<file path="src/rtl/spi_physical_master.sv">
// Byte-level SPI master PHY: shifts one byte out on MOSI while capturing MISO,
// with all four CPOL/CPHA modes, bit-order select, clock divider and optional inter-byte gap.
module spi_physical_master (
    input  logic        clk,
    input  logic        rst,
    input  logic        ena,
    input  logic        msb_first,
    input  logic        delay_byte,
    input  logic [7:0]  n_delay_byte,
    input  logic        cpol,
    input  logic        cpha,
    input  logic [23:0] clk_div,
    output logic        new_byte,
    output logic        system_idle,
    input  logic [7:0]  data_in,
    output logic [7:0]  data_out,
    output logic        spi_clk,
    output logic        spi_mosi,
    input  logic        spi_miso,
    output logic        spi_cs_n
);
    localparam int unsigned CntW   = 32;
    localparam int unsigned EdgeW  = 5;
    localparam int unsigned NEdges = 16;

    typedef enum logic [2:0] {
        S_IDLE, S_LEAD, S_SHIFT, S_DONE, S_END, S_GAP
    } state_t;

    state_t            state_q;
    logic [CntW-1:0]   cnt_q;
    logic [EdgeW-1:0]  edge_q;
    logic [7:0]        tx_q;
    logic [7:0]        rx_q;
    logic [7:0]        data_out_q;
    logic              spi_clk_q;
    logic              cs_n_q;
    logic              mosi_q;
    logic              new_byte_q;
    logic              idle_q;

    logic [23:0]       half;
    logic [CntW-1:0]   gap_len;
    logic              half_done;
    logic              gap_done;
    logic              gap_en;
    logic              load;
    logic [EdgeW-1:0]  edge_d;
    logic              sample_edge;
    logic [7:0]        tx_shift_d;
    logic [7:0]        rx_shift_d;
    logic              tx_bit;
    logic              next_bit;
    logic              first_bit;

    // Timing: half SCLK period (never zero) and gap length in clk cycles
    assign half      = (clk_div[23:1] == 23'd0) ? 24'd1 : {1'b0, clk_div[23:1]};
    assign gap_len   = CntW'(n_delay_byte) * CntW'(clk_div);
    assign half_done = (cnt_q == CntW'(half - 24'd1));
    assign gap_done  = ((cnt_q + CntW'(1)) >= gap_len);
    assign gap_en    = delay_byte && (n_delay_byte != 8'd0);

    // Edge bookkeeping: odd edges are leading; sampling edge depends on cpha
    assign edge_d      = edge_q + EdgeW'(1);
    assign sample_edge = edge_d[0] ^ cpha;

    assign tx_shift_d = msb_first ? {tx_q[6:0], 1'b0} : {1'b0, tx_q[7:1]};
    assign rx_shift_d = msb_first ? {rx_q[6:0], spi_miso} : {spi_miso, rx_q[7:1]};
    assign tx_bit     = msb_first ? tx_q[7] : tx_q[0];
    assign next_bit   = msb_first ? tx_q[6] : tx_q[1];
    assign first_bit  = msb_first ? data_in[7] : data_in[0];

    // A new byte is taken from IDLE, from END in a continuous frame, or at the end of a gap
    assign load = ena && ((state_q == S_IDLE) ||
                          ((state_q == S_END) && !gap_en) ||
                          ((state_q == S_GAP) && gap_done));

    always_ff @(posedge clk) begin
        if (rst) begin
            state_q    <= S_IDLE;
            cnt_q      <= '0;
            edge_q     <= '0;
            tx_q       <= '0;
            rx_q       <= '0;
            data_out_q <= '0;
            spi_clk_q  <= cpol;
            cs_n_q     <= 1'b1;
            mosi_q     <= 1'b0;
            new_byte_q <= 1'b0;
            idle_q     <= 1'b1;
        end else begin
            new_byte_q <= 1'b0;
            case (state_q)
                S_IDLE: begin
                    spi_clk_q <= cpol;
                    mosi_q    <= 1'b0;
                    cs_n_q    <= 1'b1;
                    idle_q    <= 1'b1;
                end
                S_LEAD, S_SHIFT: begin
                    if (!half_done) begin
                        cnt_q <= cnt_q + CntW'(1);
                    end else begin
                        cnt_q <= '0;
                        if (edge_q == EdgeW'(NEdges)) begin
                            state_q    <= S_DONE;
                            new_byte_q <= 1'b1;
                            data_out_q <= rx_q;
                        end else begin
                            state_q   <= S_SHIFT;
                            edge_q    <= edge_d;
                            spi_clk_q <= ~spi_clk_q;
                            if (sample_edge) begin
                                rx_q <= rx_shift_d;
                            end else if (cpha || (edge_d != EdgeW'(NEdges))) begin
                                mosi_q <= cpha ? tx_bit : next_bit;
                                tx_q   <= tx_shift_d;
                            end
                        end
                    end
                end
                S_DONE: begin
                    state_q <= S_END;
                end
                S_END: begin
                    if (!ena) begin
                        state_q <= S_IDLE;
                        cs_n_q  <= 1'b1;
                        idle_q  <= 1'b1;
                        mosi_q  <= 1'b0;
                    end else if (gap_en) begin
                        state_q   <= S_GAP;
                        cs_n_q    <= 1'b1;
                        mosi_q    <= 1'b0;
                        spi_clk_q <= cpol;
                        cnt_q     <= '0;
                    end
                end
                S_GAP: begin
                    spi_clk_q <= cpol;
                    mosi_q    <= 1'b0;
                    cs_n_q    <= 1'b1;
                    if (!gap_done) begin
                        cnt_q <= cnt_q + CntW'(1);
                    end else if (!ena) begin
                        state_q <= S_IDLE;
                        idle_q  <= 1'b1;
                    end
                end
                default: begin
                    state_q <= S_IDLE;
                end
            endcase

            if (load) begin
                state_q <= S_LEAD;
                tx_q    <= data_in;
                mosi_q  <= cpha ? 1'b0 : first_bit;
                cnt_q   <= '0;
                edge_q  <= '0;
                cs_n_q  <= 1'b0;
                idle_q  <= 1'b0;
            end
        end
    end

    assign new_byte    = new_byte_q;
    assign system_idle = idle_q;
    assign data_out    = data_out_q;
    assign spi_clk     = spi_clk_q;
    assign spi_mosi    = mosi_q;
    assign spi_cs_n    = cs_n_q;

endmodule

</file>
<file path="config.mk">
export PLATFORM = ihp-sg13g2
export DESIGN_NAME = spi_physical_master
export DESIGN_NICKNAME = d
export VERILOG_FILES = /design/src/rtl/spi_physical_master.sv
export SDC_FILE = /design/constraint.sdc
export NUM_CORES = 1
export LEC_CHECK = 0
export ABC_AREA = 0
export BUFFER_PORTS_ARGS = -buffer_cell sg13g2_buf_2
export CAP_MARGIN = 20
export CORE_ASPECT_RATIO = 0.5
export CORE_MARGIN = 20
export CORE_UTILIZATION = 30
export CTS_BUF_LIST = sg13g2_buf_16
export DETAILED_ROUTE_END_ITERATION = 10
export PLACE_DENSITY = 0.45
export SYNTH_ARGS = -nofsm -noshare
export SYNTH_HDL_FRONTEND = slang
export SYNTH_SLANG_ARGS = --single-unit
</file>
<file path="constraint.sdc">
create_clock -name clk -period 5.7 [get_ports clk]
set_clock_uncertainty 0.15 [all_clocks]
set_input_delay 1.425 -clock clk [delete_from_list [all_inputs] [get_ports clk]]
set_output_delay 1.425 -clock clk [all_outputs]
set_load 0.01 [all_outputs]
</file>
Word level (Yosys, flattened, before mapping)
Index checks and enable logic that the tools add are counted.
Widths: inputs -> output; s select.
Word-level totals
  flip-flop bits (word level): 69
  input port bits: 48
  word-level logic and storage cells: 136
Cells by class
  bitwise operators: 6
  multiply operators: 1
  add/sub/neg operators: 3
  equality and inequality tests: 29
  mux-type cells: 50
  magnitude comparators: 1
  reduce and logical (&&, ||, !) cells: 34
Operators with widths (count)
  $mux 32: 4
  $pmux 32 s3: 1
  $mux 8: 8
  $ne 3x3->1 const B: 11
  $add 32x1->32 const B: 1
  $eq 32x32->1: 1
  $ge 32x32->1: 1
  $mul 8x24->32: 1
  $mux 1: 26
  $sub 23x1->24 const B: 1
  $logic_not 23->1: 1
  $mux 23: 1
  $reduce_and 5->1: 4
  $ne 2x2->1 const B: 9
  $mux 3: 5
  $pmux 3 s5: 1
  $reduce_bool 4->1: 3
  $pmux 1 s3: 3
  $reduce_and 4->1: 2
  $reduce_bool 8->1: 1
  $eq 3x2->1 const B: 2
  $eq 3x3->1 const B: 2
  $reduce_and 3->1: 2
  $reduce_and 6->1: 1
  other kinds (17): 32

Depth between registers and ports, before layout
  word-level depth: 9
  mapped depth: 39

Worst setup path after synthesis
OpenSTA, ideal clock, no wires.
  path kind: input-to-reg
  start point: input clk_div[9]
  end point: register cnt_q[13]
  required time: 5.429 ns
  arrival: 5.133 ns
  setup slack: 0.296 ns
  stages: 31
  path through: buf_4 > nand2_2 > xor2_1 > xor2_1 > xnor2_1 > xnor2_1 > xnor2_1 > xnor2_1 > xnor2_1 > buf_8 > xnor2_1 > or3_1 > a221oi_1 > buf_4 > a221oi_1 > buf_2 > o21ai_1 > xnor2_1 > a221oi_1 > a221oi_1 > a221oi_1 > or4_1 > nand4_1 > a21oi_2 > o21ai_1 > buf_4 > a21o_1 > buf_8 > buf_8 > or4_1 > a21oi_2
On the way
  cells in the longest elaborated chain, start to end: 6
  elaborated cells on any way between the ends: 14
  classes of those cells: add/sub (1); mul (1); order compare (1); eq/ne (2); mux (3); reduce/logical (6)
Ends and longest elaborated chain
  start: declaration: RTL line 12  | input logic [23:0] clk_div,
  $mul 8x24->32 / $logic_not 23->1 (equally long branches): RTL line 58, 57
  $ge 32x32->1 / $mux 23 (equally long branches): RTL line 60, 57
  $logic_and 1x1->1 / $sub 23x1->24 (equally long branches): RTL line 76, 59
  $logic_or 1x1->1 / $eq 32x32->1 (equally long branches): RTL line 75, 59
  $logic_and 1x1->1 / $mux 32 (equally long branches): RTL line 74, 101
  $reduce_or 2->1 (no source line) / $pmux 32 s3 (equally long branches)
  end signal: assignment: RTL line 102  | cnt_q <= cnt_q + CntW'(1);
  end signal: assignment: RTL line 144  | cnt_q <= cnt_q + CntW'(1);
  end: declaration: RTL line 31  | logic [CntW-1:0] cnt_q;
Several ways; a longest one is shown, not always the timed one.
A chain may end at the register's enable or synchronous reset.

Worst setup path in the final report
  start point: input n_delay_byte[4]
  end point: register cnt_q[24]
On the way
  cells in the longest elaborated chain, start to end: 8
  elaborated cells on any way between the ends: 14
  classes of those cells: mul (1); order compare (1); eq/ne (2); reduce/logical (10)
Ends and longest elaborated chain
  start: declaration: RTL line 9  | input logic [7:0] n_delay_byte,
  parallel branches: the longest is 8 deep, another holds $mul 8x24->32
Several ways; the timed one is not identified.

==> flow_summary.json <==
{
  "ys_seq_area_frac": 0.1226,
  "use_metal2": 0.1429,
  "crit_arrival_ns": 5.47,
  "grt_overflow_total": 0,
  "initial_utilization": 0.3043,
  "cp_max_fo": 8,
  "ys_ff_latch": 69,
  "max_stage_delay_ns": 0.20,
  "finalCriticalPeriod_ns": 5.534,
  "yosysTopAreaCellShare": 0.1237,
  "hp-class": "flip-flop to flip-flop",
  "wl_metal3_mm": 33.14,
  "metal4WireLength_um": 481,
  "rsz0062_at_grt": "yes",
  "leakage_nw": 3670,
  "instances_no_fill": 3133,
  "cts-root-buf": "buf_16",
  "rows": 56,
  "drive_gt1_frac": 0.09352,
  "fmax_mhz": 180.7,
  "wl_metal2_mm": 31.33,
  "routabilityCongestion": 0.5009,
  "fin_nets": 3172,
  "clock-sinks": 69,
  "fin_area_um2": 33770,
  "postCtsHoldBufs": 0,
  "place_inst": 3041,
  "synth_area_per_cell_um2": 11.25,
  "core_um2": 90630,
  "worstPathRequired_ns": 5.64,
  "synth-main-ff-cell": "dfrbpq_1",
  "cts_max_level": 4,
  "firstDrtPassIters": 4,
  "die_area_um2": 119200,
  "multi_input_area_um2": 20840,
  "grt_use_total": 0.06893,
  "grt_start_max_net_pins": 17,
  "die_x_um": 468.8,
  "antenna_found_initial": 0,
  "ys_types": 36,
  "drv_fanout": 1,
  "areaGrowthSynthToFinish_pct": 22.45,
  "drtIter0Drc": 711,
  "taps": 0,
  "n_antenna_cell": 0,
  "status": "finished with violations",
  "first_global_vias": 17440,
  "end_kind": "flip-flop",
  "busiest_layer": "Metal2",
  "antenna_left": 0,
  "cts.clk_slew.worst_paths_ns": 0.02,
  "maxCapViolCount": 0,
  "netlist_area_um2": 27580,
  "hold_ws_ns": 0.1512,
  "synth_area_leaders": "xnor2_1 12%, dfrbpq_1 12%, nand2_1 9.7%",
  "crit_type": "input port to flip-flop",
  "power_w": 0.004440,
  "use_metal3": 0.1330,
  "detail_route.wl_per_cell_um": 20.73,
  "place_hpwl_mm": 54.78,
  "cpMostUsedCell": "a221oi_1",
  "clk_latency_ns": 0.22,
  "slew_headroom": 0.7859,
  "cts_buffers": 17,
  "io_buffers": 60,
  "vias": 17150,
  "fillers": 6215,
  "finalSetupViolCount": 0,
  "ctsLongestPathBuffers": 2,
  "worstMarginPinSlew_ns": 0.5369,
  "grtUsagemetal4": 0,
  "critPathLaunchType": "input port",
  "finalHoldViolations": 0,
  "remaining_drc_errors": 0,
  "ios": 61,
  "seqCellArea_um2": 3380,
  "post-route-period-util": 0.9710,
  "tritoncts": "done",
  "netlist_instances": 2452,
  "ir_drop_mv": 6.018,
  "via_per_inst": 5.473,
  "dpl_cell_area_um2": 31740,
  "setup-tns-final_ns": 0,
  "ys_warn_count": 1,
  "slew_violations": 0,
  "grt_pass1_wl_mm": 103.0,
  "synth.largest_area_cell": "xnor2_1",
  "die_h_um": 254.4,
  "routed_wirelength_mm": 64.95,
  "violations": "max-fanout violations",
  "power.density_nw_per_um2": 131.5,
  "slowest_stage": "o21ai_1"
}
-- layout by cell type, fill, tap and decap left out, drive strengths merged --
cell type  instances
buf              884
nand2            373
o21ai            262
xnor2            235
a21oi            192
nor2             165
xor2             126
and2              91
inv               88
dfrbpq            69
tiehi             69
a22oi             68
nand3             67
nor2b             61
a21o              60
nand4             56
or2               46
nand2b            41
a221oi            40
nor3              30
nor4              29
or4               22
or3               17
mux2              15
and3              14
nand3b             7
and4               5
mux4               1
-- cell families after synthesis --
group,synth area share
AND/OR/NAND/NOR,0.3188
AO/OA/AOI/OAI,0.2304
multiplexers,0.01125
other,0.0002632
buffers and inverters,0.1267
flip-flops,0.1226
XOR/XNOR,0.1900
-- path summary, 6_finish.rpt --
check,from,endpoint,slack [ns],cells after the start
worst max-delay path,n_delay_byte[4],cnt_q[24],0.17,35
worst min-delay path,data_out[2],data_out[2],0.15,2
worst max register to register,cnt_q[2],cnt_q[10],0.97,27
worst min register to register,data_out[2],data_out[2],0.15,2
-- metal layers --
metal / up-vias / part of all wire
Metal5: - / 0
Metal4: 0 / 0.0074
Metal3: 115 / 0.51
Metal2: 7469 / 0.48
Metal1: 9564 / -
-- synth_stat cells (all sizes together), types with 40 or more instances --
library cell / n
and2: 91
xor2: 126
a21o: 60
o21ai: 262
nor2: 165
buf: 282
a21oi: 192
nand2: 373
a22oi: 68
nand4: 56
dfrbpq: 69
inv: 77
xnor2: 235
nor2b: 61
a221oi: 40
nand3: 67
nand2b: 41
or2: 46
-- cell type report --
class,count,area share
clock inverters,11,0.001773
inverters,77,0.01241
repair buffers,867,0.2310
multi-input cells,2023,0.6171
flip-flops and latches,69,0.1001
clock buffers,17,0.02284
tie cells,69,0.01483
-- flip-flops by register name, summed over array words and instances (netlist names), 3 cells and up --
signal / flops
cnt_q: 32
edge_q: 5
state_q: 3
tx_q: 8
rx_q: 8
data_out: 8
-- power by group --
group | total, W | internal [W] | switching [W]
Combinational | 0.00315 | 0.00151 | 0.00163
Sequential | 0.000666 | 0.000663 | 0.00000360
Clock | 0.000627 | 0.000435 | 0.000189
Total | 0.00444 | 0.00261 | 0.00182
-- metrics by stage --
| step | util | setup slack [ns] |
|---|---|---|
| final | 0.3726 | 0.1655 |
| after global routing | 0.3726 | -0.2223 |
| after CTS | 0.3604 | -0.006034 |
| after detailed placement | 0.3502 | -0.2624 |
| after global placement | 0.3502 | -0.2119 |
| after floorplan | - | 0.2961 |
-- critical path: cells and delay by family --
kind | cells | cell delay (ns)
AOI/OAI and AO/OA | 16 | 1.93
buffers and inverters | 11 | 1.13
and+or+nand+nor | 7 | 0.91
xor gates and xnor gates | 1 | 0.12
-- what timing repair did --
action	CTS	global route
setup endpoints to repair	32	60
setup buffers	9	58
cloned	0	0
resized for setup	9	104
hold endpoints to repair	0	0
pin swaps	18	125
Power figures use the tool's default switching activity.
